$ cat src/rtl/matmul_pkg.sv
// Shared constants, state encoding and address helper for the pair engine.
// Used by the engine, its MAC lanes, and the RAM/result-store blocks.
package matmul_pkg;
  localparam int N    = 8;
  localparam int DW   = 8;
  localparam int AW   = 8;
  localparam int IW   = $clog2(N);
  localparam int ACCW = 2*DW + IW;

  localparam logic [IW-1:0] LAST_I = IW'(N-1);
  localparam logic [IW-1:0] LAST_J = IW'(N-2);
  localparam logic [IW-1:0] LAST_K = IW'(N-1);

  typedef enum logic [2:0] {
    IDLE, RUN, DRAIN, OUT, DONE
  } state_e;

  // Row-major RAM address of element (r, c).
  function automatic logic [AW-1:0] rc_addr(
    input logic [IW-1:0] r,
    input logic [IW-1:0] c
  );
    return AW'(r) * AW'(N) + AW'(c);
  endfunction
endpackage

$ cat src/rtl/matmul_pair_engine_mac_lane.sv
// One signed multiply-accumulate lane: load on first term, add afterwards.
// Ports: clk, rst_n, en, load, a, b in; acc out (ACCW signed).
module mac_lane
  import matmul_pkg::*;
(
  input  logic                   clk,
  input  logic                   rst_n,
  input  logic                   en,
  input  logic                   load,
  input  logic signed [DW-1:0]   a,
  input  logic signed [DW-1:0]   b,
  output logic signed [ACCW-1:0] acc
);
  logic signed [2*DW-1:0] prod;
  logic signed [ACCW-1:0] prod_x;
  logic signed [ACCW-1:0] acc_d;
  logic signed [ACCW-1:0] acc_q;

  assign prod   = a * b;
  assign prod_x = ACCW'(prod);

  always_comb begin
    acc_d = acc_q;
    if (en) begin
      acc_d = load ? prod_x : acc_q + prod_x;
    end
  end

  always_ff @(posedge clk or negedge rst_n) begin
    if (!rst_n) acc_q <= '0;
    else        acc_q <= acc_d;
  end

  assign acc = acc_q;
endmodule

$ cat src/rtl/matmul_pair_engine.sv
// C = A x B engine producing C[i][j], C[i][j+1] per pass over k.
// Ports: start/busy/done control, A and dual B read ports, c_* valid/ready output.
module matmul_pair_engine
  import matmul_pkg::*;
(
  input  logic                   clk,
  input  logic                   rst_n,
  input  logic                   start,
  output logic                   busy,
  output logic                   done,
  output logic [AW-1:0]          a_addr,
  input  logic signed [DW-1:0]   a_data,
  output logic [AW-1:0]          b_addr1,
  output logic [AW-1:0]          b_addr2,
  input  logic signed [DW-1:0]   b_data1,
  input  logic signed [DW-1:0]   b_data2,
  output logic                   c_valid,
  input  logic                   c_ready,
  output logic [IW-1:0]          c_row,
  output logic [IW-1:0]          c_col,
  output logic signed [ACCW-1:0] c_data0,
  output logic signed [ACCW-1:0] c_data1
);
  state_e        state_q, state_d;
  logic [IW-1:0] i_q, i_d;
  logic [IW-1:0] j_q, j_d;
  logic [IW-1:0] k_q, k_d;
  logic [AW-1:0] a_addr_q, a_addr_d;
  logic [AW-1:0] b1_q, b1_d;
  logic [AW-1:0] b2_q, b2_d;
  logic          busy_q, busy_d;
  logic          done_q, done_d;
  logic          vld_q, vld_d;
  logic          en_q, en_d;
  logic          ld_q, ld_d;

  always_comb begin
    state_d  = state_q;
    i_d      = i_q;
    j_d      = j_q;
    k_d      = k_q;
    busy_d   = busy_q;
    done_d   = 1'b0;
    vld_d    = vld_q;
    // RAM data for the k on the address bus lands next cycle.
    en_d     = (state_q == RUN);
    ld_d     = (state_q == RUN) && (k_q == '0);
    unique case (state_q)
      IDLE: begin
        if (start) begin
          state_d = RUN;
          busy_d  = 1'b1;
          i_d     = '0;
          j_d     = '0;
          k_d     = '0;
        end
      end
      RUN: begin
        if (k_q == LAST_K) state_d = DRAIN;
        else               k_d     = k_q + IW'(1);
      end
      DRAIN: begin
        state_d = OUT;
        vld_d   = 1'b1;
      end
      OUT: begin
        if (c_ready) begin
          vld_d = 1'b0;
          if (i_q == LAST_I && j_q == LAST_J) begin
            state_d = DONE;
            busy_d  = 1'b0;
            done_d  = 1'b1;
          end else begin
            state_d = RUN;
            k_d     = '0;
            if (j_q == LAST_J) begin
              j_d = '0;
              i_d = i_q + IW'(1);
            end else begin
              j_d = j_q + IW'(2);
            end
          end
        end
      end
      DONE: state_d = IDLE;
      default: state_d = IDLE;
    endcase
    a_addr_d = a_addr_q;
    b1_d     = b1_q;
    b2_d     = b2_q;
    // Addresses move only while issuing; they freeze otherwise.
    if (state_d == RUN) begin
      a_addr_d = rc_addr(i_d, k_d);
      b1_d     = rc_addr(k_d, j_d);
      b2_d     = rc_addr(k_d, j_d + IW'(1));
    end
  end

  always_ff @(posedge clk or negedge rst_n) begin
    if (!rst_n) begin
      state_q  <= IDLE;
      i_q      <= '0;
      j_q      <= '0;
      k_q      <= '0;
      a_addr_q <= '0;
      b1_q     <= '0;
      b2_q     <= '0;
      busy_q   <= 1'b0;
      done_q   <= 1'b0;
      vld_q    <= 1'b0;
      en_q     <= 1'b0;
      ld_q     <= 1'b0;
    end else begin
      state_q  <= state_d;
      i_q      <= i_d;
      j_q      <= j_d;
      k_q      <= k_d;
      a_addr_q <= a_addr_d;
      b1_q     <= b1_d;
      b2_q     <= b2_d;
      busy_q   <= busy_d;
      done_q   <= done_d;
      vld_q    <= vld_d;
      en_q     <= en_d;
      ld_q     <= ld_d;
    end
  end

  mac_lane u_lane0 (
    .clk   (clk),
    .rst_n (rst_n),
    .en    (en_q),
    .load  (ld_q),
    .a     (a_data),
    .b     (b_data1),
    .acc   (c_data0)
  );

  mac_lane u_lane1 (
    .clk   (clk),
    .rst_n (rst_n),
    .en    (en_q),
    .load  (ld_q),
    .a     (a_data),
    .b     (b_data2),
    .acc   (c_data1)
  );

  assign busy    = busy_q;
  assign done    = done_q;
  assign c_valid = vld_q;
  assign a_addr  = a_addr_q;
  assign b_addr1 = b1_q;
  assign b_addr2 = b2_q;
  assign c_row   = i_q;
  assign c_col   = j_q;
endmodule

$ cat config.mk
export PLATFORM = asap7
export DESIGN_NAME = matmul_pair_engine
export DESIGN_NICKNAME = d
export VERILOG_FILES = /design/src/rtl/matmul_pkg.sv /design/src/rtl/matmul_pair_engine_mac_lane.sv /design/src/rtl/matmul_pair_engine.sv
export SDC_FILE = /design/constraint.sdc
export NUM_CORES = 1
export LEC_CHECK = 0
export ABC_AREA = 1
export BUFFER_PORTS_ARGS = -buffer_cell BUFx3_ASAP7_75t_R
export CAP_MARGIN = 20
export CORE_ASPECT_RATIO = 0.75
export CORE_MARGIN = 0.5
export CORE_UTILIZATION = 55
export CORNER = WC
export DETAILED_ROUTE_END_ITERATION = 10
export PLACE_DENSITY_LB_ADDON = 0.05
export SYNTH_ARGS = -nofsm -noshare
export SYNTH_HDL_FRONTEND = slang
export SYNTH_SLANG_ARGS = --single-unit
$ cat constraint.sdc
# times in ps, capacitances in fF
create_clock -name clk -period 3200 [get_ports clk]
set_input_delay 320 -clock clk [delete_from_list [all_inputs] [get_ports clk]]
set_output_delay 320 -clock clk [all_outputs]
set_load 2 [all_outputs]
==> out/results.tsv, run 1 <==
metric	value	unit
fin_crit_sh	44.3	%
crit_fanout	17	
htreeDepth	3	
max_slew.worst_pin.slew	224	ps
min_path_type	reg2reg	
multiInputGateArea	113	um^2
worst-setup-path-type	in2reg	
grt_pass1_vias	10500	
cts_made_buffers	9	
hold_end	b_addr2[0]$_DFFE_PN0P_	
holdPathStages	1	
yosysMostFrequentCell	INVx1	
maxCapViolCount	0	
ys_seq_area_share	15.9	%
grt_max_degree	47	
hold_slack	83.3	ps
diodes	0	
clock_path_buffers	2	
root_buffer	BUFx4	
via_per_inst	6.71	
dp_hpwl	2360	um
finalSetupViolations	0	
io_buffers	92	
io_pins	99	
finalHoldViolCount	0	
finClkSkew	6.22	ps
cts_setup_buffers	0	
layout-drive-gt1-share	28.9	%
hp-start	b_addr2[0]$_DFFE_PN0P_	
grt_pass1_wl	4810	um
r2r-end	u_lane1.acc[17]$_DFFE_PN0P_	
critPathLaunchType	input port	
coreArea	284	um^2
clk_pin_slew	31	ps
grtUsageTotal	11.2	%
required	3259	ps
rsz0062_at_grt	false	
setup_tns	0	ps
max_stage_delay	99	ps
synthTopCellsByCount	289 x INVx1, 138 x AND2x2, 117 x NOR2x1	
wire_per_inst	1.76	um
syn2layout_area_growth	6.86	%
synthTopCellsByArea	DFFASRHQNx1 16%, FAx1 12%, XOR2x2 9.1%, INVx1 8.0%, AND2x2 7.7%	
drc	0	
final_cells	1619	
cp_common_cell	INVx1	
final_core_util	59.2	%
post_cts_resized	0	
synth_top_area_share	15.9	%
r2r_start	u_lane1.acc[0]$_DFFE_PN0P_	
wirelength	2840	um
finalMaxSlewViolations	0	
syn_area	157	um^2
postRouteAntennaNets	0	
grt_overflow	0	
cts_hold_buffers	0	
fillers	1719	
period_needed	1419	ps
rows	54	
ys_types	44	
outcome	finished, final reports clean	
dr_total_vias	10900	
synthFlopType	DFFASRHQNx1	
synth_largest_area_cell	DFFASRHQNx1	
arrival	1478	ps
clock_latency	92	ps
nets	1630	
ys_warn_count	1	
synth-seq-cells	66	
firstDrtPassIters	3	
end_kind	flip-flop	
die_area	321	um^2
seq_area	25.0	um^2
dp_cells	1605	
slew_headroom	29.9	%
die_h	15.7	um
rr_worst_depth	25	
gp_congestion	0.558	
cts_tree	built	
syn_area_per_cell	0.113	um^2
startpoint	a_data[7]	
max_freq	705	MHz
initialDrtViolationCount	164	
cts_sinks	66	
async_flop_share	100	%
r2r_slack	2296	ps
start_util	55.4	%
slowest_stage	FAx1	
synthCells	1394	
die_w	20.5	um
## metal layers
metal  routed length [um]  up-vias  part of all wire [%]  GRT usage, %
M7                      0        -                     0             0
M6                      0        0                     0             0
M5                     42        0                   1.5          1.04
M4                    200       81                   7.0          1.97
M3                   1450      405                    51          23.9
M2                   1160     6143                    41          27.1
M1                      -     4227                     -             -
## cells by family (layout without fill, tap and decap cells)
group                      count (synthesis)  in the layout  share of synthesized area [%]
AOI/OAI and AO/OA                        290            290                           20.8
xor gates and xnor gates                  99             99                           10.1
buffers and inverters                    366            413                           12.0
adders and majority gates                108            108                           13.4
DFF                                       66             66                           15.9
and+or+nand+nor                          463            463                           27.8
other                                      2             72                         0.0556
## state kept, by name (all words and copies together), names as in the netlist
name	flops
en_q	1
ld_q	1
c_valid	1
u_lane0.acc	19
state_q	2
k_q	3
c_col	3
done	1
c_row	3
busy	1
b_addr2	5
a_addr	4
u_lane1.acc	19
b_addr1	3
## placed cells by master (no fill, tap or decap), types with 24 or more instances in the layout
cell and instances:
AOI21x1 81, AND3x1 34, OAI21x1 74, TIEHIx1 66, INVx1 289, OA21x2 24
DFFASRHQNx1 66, XOR2x2 89, BUFx3 92, AND2x2 138, NAND2x1 108, NOR2x1 117
FAx1 94, AO21x1 64
## through the flow
step	setup slack [ps]	area, um^2
finish	1781	168
global route	1718	168
CTS	1776	168
floorplan	1765	160
global placement	1704	167
detailed placement	1680	167
## worst max-delay path, delay by kind of cell
family          cells  cell delay [ps]
buf+inv             8              269
fa+ha+maj           3              225
simple gates       10              367
compound gates      8              280
## area by class of cell
class,instances,share of cell area [%]
Multi-Input combinational cell,960,67.4
Sequential cell,66,14.9
Inverter,302,7.98
Timing Repair Buffer,97,5.00
Tap cell,108,1.87
Tie cell,72,1.87
Clock buffer,13,0.936
Clock inverter,1,0.0520
## worst max path at each step
stage / to / slack [ps] / cells after the start
6_report: u_lane0.acc[18]$_DFFE_PN0P_ / 1781 / 29
5_1_grt: u_lane0.acc[18]$_DFFE_PN0P_ / 1718 / 29
4_1_cts: u_lane0.acc[18]$_DFFE_PN0P_ / 1776 / 29
3_5_place_dp: u_lane0.acc[18]$_DFFE_PN0P_ / 1680 / 29
3_3_place_gp: u_lane0.acc[18]$_DFFE_PN0P_ / 1704 / 29
2_1_floorplan: u_lane0.acc[18]$_DFFE_PN0P_ / 1765 / 31
Power of run 1 is not shown: default switching activity piles up to over one toggle a cycle in this logic, so the estimate is an artifact.
==> inputs of run 2 (changes only) <==
- clock period: 3200 -> 1400 ps (I/O delays scaled with it)
==> out/results.tsv, run 2 (same netlist as run 1, synthesis figures left out) <==
metric	value	unit
root_buffer	BUFx4	
start_util	55.4	%
io_buffers	92	
max_stage_delay	104	ps
maxCapViolCount	0	
busiest_layer	M2	
r2r-end	u_lane1.acc[17]$_DFFE_PN0P_	
rows	54	
max_slew.worst_pin.slew	226	ps
end_kind	flip-flop	
firstDrtPassIters	4	
outcome	finished, final reports clean	
layout-drive-gt1-share	29.0	%
syn2layout_area_growth	7.05	%
rr_worst_depth	25	
wirelength	2840	um
fin_crit_sh	89.3	%
cp_common_cell	INVx1	
grt_pass1_wl	4910	um
dr_total_vias	11000	
worst-setup-path-type	in2reg	
postRouteAntennaNets	0	
clk_pin_slew	34	ps
io_pins	99	
critPathLaunchType	input port	
die_w	20.5	um
r2r_start	u_lane1.acc[0]$_DFFE_PN0P_	
clock_latency	95	ps
route.m4.wl	205	um
final_core_util	59.3	%
wire_per_inst	1.75	um
setup_tns	0	ps
grtUsagem4	2.00	%
min_path_type	in2async	
final_cell_mix	289 x INVx1, 138 x AND2x2, 117 x NOR2x1	
via_per_inst	6.75	
dp_hpwl	2370	um
m3_length	1450	um
hold_slack	78.2	ps
initialDrtViolationCount	256	
gp_congestion	0.546	
finalMaxSlewViolations	0	
fillers	1681	
cts_made_buffers	9	
die_area	321	um^2
slowest_stage	FAx1	
cts_sinks	66	
required	1462	ps
cts_hold_buffers	0	
post_cts_resized	0	
drc	0	
r2r_slack	492	ps
grtUsageTotal	11.4	%
nets	1632	
cp.buffers_inverters	8	
period_needed	1251	ps
slew_headroom	29.3	%
grt_max_degree	47	
final_cells	1623	
diodes	0	
grt_pass1_vias	10600	
finalHoldViolCount	0	
dp_cells	1607	
drt-m2-wl	1140	um
m3_usage	24.2	%
arrival	1313	ps
die_h	15.7	um
htreeDepth	3	
cp_top_family	simple AND/OR/NAND/NOR gates	
grt_overflow	0	
clock_path_buffers	2	
finClkSkew	6.96	ps
finalSetupViolations	0	
cts_tree	built	
rsz0062_at_grt	false	
gr-usage-m2	27.8	%
max_freq	799	MHz
crit_fanout	17	
cts_setup_buffers	0	
coreArea	284	um^2
final_common_cell	INVx1	
[run 2: changes by cell type in the layout (fill, tap and decap cells not counted)]
cell	change
BUFx2	+2
INVx3	+2
[run 2: metrics by stage]
stage | setup WS (ps) | cell area, um^2
after floorplan | 145 | 160
after global placement | 84.8 | 167
after detailed placement | 56.1 | 167
after CTS | 155 | 169
after global routing | 100 | 169
final | 149 | 169
[run 2: worst max path at each step]
stage | start | cells past startpoint | end | slack [ps]
4_1_cts | a_data[7] | 29 | u_lane0.acc[18]$_DFFE_PN0P_ | 155
6_report | a_data[7] | 29 | u_lane0.acc[18]$_DFFE_PN0P_ | 149
2_1_floorplan | a_data[0] | 31 | u_lane0.acc[18]$_DFFE_PN0P_ | 145
3_3_place_gp | a_data[7] | 29 | u_lane0.acc[18]$_DFFE_PN0P_ | 85
5_1_grt | a_data[7] | 29 | u_lane0.acc[18]$_DFFE_PN0P_ | 100
3_5_place_dp | a_data[7] | 29 | u_lane0.acc[18]$_DFFE_PN0P_ | 56
[run 2: final cells by class]
type	count	area [um^2]	area share (%)
clock buffer	13	1.57	0.934
tap	108	3.15	1.87
tie	72	3.15	1.87
clock inverter	3	0.233	0.138
inverter	302	13.4	7.97
multi-input combinational	960	113	67.3
timing repair buffer	99	8.56	5.08
sequential	66	25.0	14.8
[run 2: worst reg2reg max path: cells and delay by family (launching register included)]
family                     cells  stage delay [ps]
AOI/OAI and AO/OA              8              236
adders and majority gates      5              200
and+or+nand+nor                7              196
buffers and inverters          5              145
DFF                            1              102
[run 2: layer usage]
layer	share of wire (%)	vias up
M1	-	4235
M2	40	6167
M3	51	467
M4	7.2	83
M5	1.4	0
M6	0	0
M7	0	-
Power of run 2 is left out for the same reason.
==> inputs of run 3 (changes only) <==
- MAX_ROUTING_LAYER: unset -> M5
- SLEW_MARGIN: unset -> 15
==> out/results.tsv, run 3 (same netlist as run 1, synthesis figures left out) <==
metric	value	unit
die_h	15.7	um
root_buffer	BUFx4	
die_area	321	um^2
route.m4.wl	202	um
grt_pass1_vias	10600	
seq_area	25.0	um^2
cts_made_buffers	9	
die_w	20.5	um
diodes	0	
firstDrtPassIters	4	
grtUsageTotal	14.7	%
arrival	1301	ps
clk_pin_slew	33	ps
wire_per_inst	1.76	um
max_freq	805	MHz
setup_tns	0	ps
fin_crit_sh	88.7	%
critPathLaunchType	input port	
cts_tree	built	
drt-m2-wl	1140	um
clock_latency	93	ps
outcome	finished, final reports clean	
dr_total_vias	10800	
finalHoldViolCount	0	
slowest_stage	FAx1	
final_cell_mix	289 x INVx1, 138 x AND2x2, 117 x NOR2x1	
cts_hold_buffers	0	
grt_max_degree	47	
grt_overflow	0	
worst-setup-path-type	in2reg	
finClkSkew	7.32	ps
final_common_cell	INVx1	
maxCapViolCount	0	
dp_hpwl	2380	um
period_needed	1242	ps
max_slew.worst_pin.slew	229	ps
cts_sinks	66	
via_per_inst	6.68	
fillers	1692	
m3_length	1460	um
crit_fanout	17	
max_stage_delay	98	ps
layout-drive-gt1-share	29.0	%
r2r_slack	494	ps
cp_top_family	simple AND/OR/NAND/NOR gates	
cp_common_cell	INVx1	
postRouteAntennaNets	0	
finalSetupViolations	0	
required	1459	ps
slew_headroom	28.5	%
rsz0062_at_grt	false	
drc	0	
nets	1632	
multiInputGateArea	113	um^2
place_area	167	um^2
start_util	55.4	%
dr.max_layer_used	M5	
htreeDepth	3	
wirelength	2850	um
grt_pass1_wl	4900	um
design_area	168	um^2
final_core_util	59.2	%
io_pins	99	
cts_setup_buffers	0	
hold_slack	81.7	ps
end_kind	flip-flop	
clock_path_buffers	2	
initialDrtViolationCount	236	
min_path_type	in2async	
cp.buffers_inverters	8	
io_buffers	92	
post_cts_resized	0	
rows	54	
gp_congestion	0.603	
coreArea	284	um^2
syn2layout_area_growth	6.98	%
finalMaxSlewViolations	0	
## run 3: path summary, 6_finish.rpt
| kind | start | endpoint | depth (start not counted) |
|---|---|---|---|
| setup / recovery | a_data[7] | u_lane0.acc[18]$_DFFE_PN0P_ | 29 |
| hold / removal | rst_n | b_addr2[3]$_DFFE_PN0P_ | 1 |
| setup reg to reg | u_lane1.acc[0]$_DFFE_PN0P_ | u_lane1.acc[17]$_DFFE_PN0P_ | 25 |
| hold reg to reg | b_addr2[0]$_DFFE_PN0P_ | b_addr2[0]$_DFFE_PN0P_ | 1 |
| max in group asynchronous | rst_n | u_lane1.acc[18]$_DFFE_PN0P_ | 2 |
| min in group clk | b_addr2[0]$_DFFE_PN0P_ | b_addr2[0]$_DFFE_PN0P_ | 1 |
## run 3: metal layers
layer | vias to the layer above | track usage (%)
M7 | - | -
M6 | 0 | -
M5 | 0 | 1.31
M4 | 80 | 2.01
M3 | 476 | 24.0
M2 | 6049 | 27.5
M1 | 4234 | -
## run 3: final cells by class
type | count | share of cell area (%)
multi-input cells | 960 | 67.3
flip-flops and latches | 66 | 14.9
inverters | 302 | 7.97
repair buffers | 99 | 5.08
well taps | 108 | 1.87
tie cells | 72 | 1.87
clock buffers | 14 | 0.961
clock inverters | 1 | 0.0519
## run 3: metrics by stage
step           instances  worst slack, ps
2_1_floorplan       1464              145
3_3_place_gp        1607             84.9
3_5_place_dp        1607             57.2
4_1_cts             1622              157
5_1_grt             1622             98.4
6_report            1622              158
Power of run 3 is left out for the same reason.
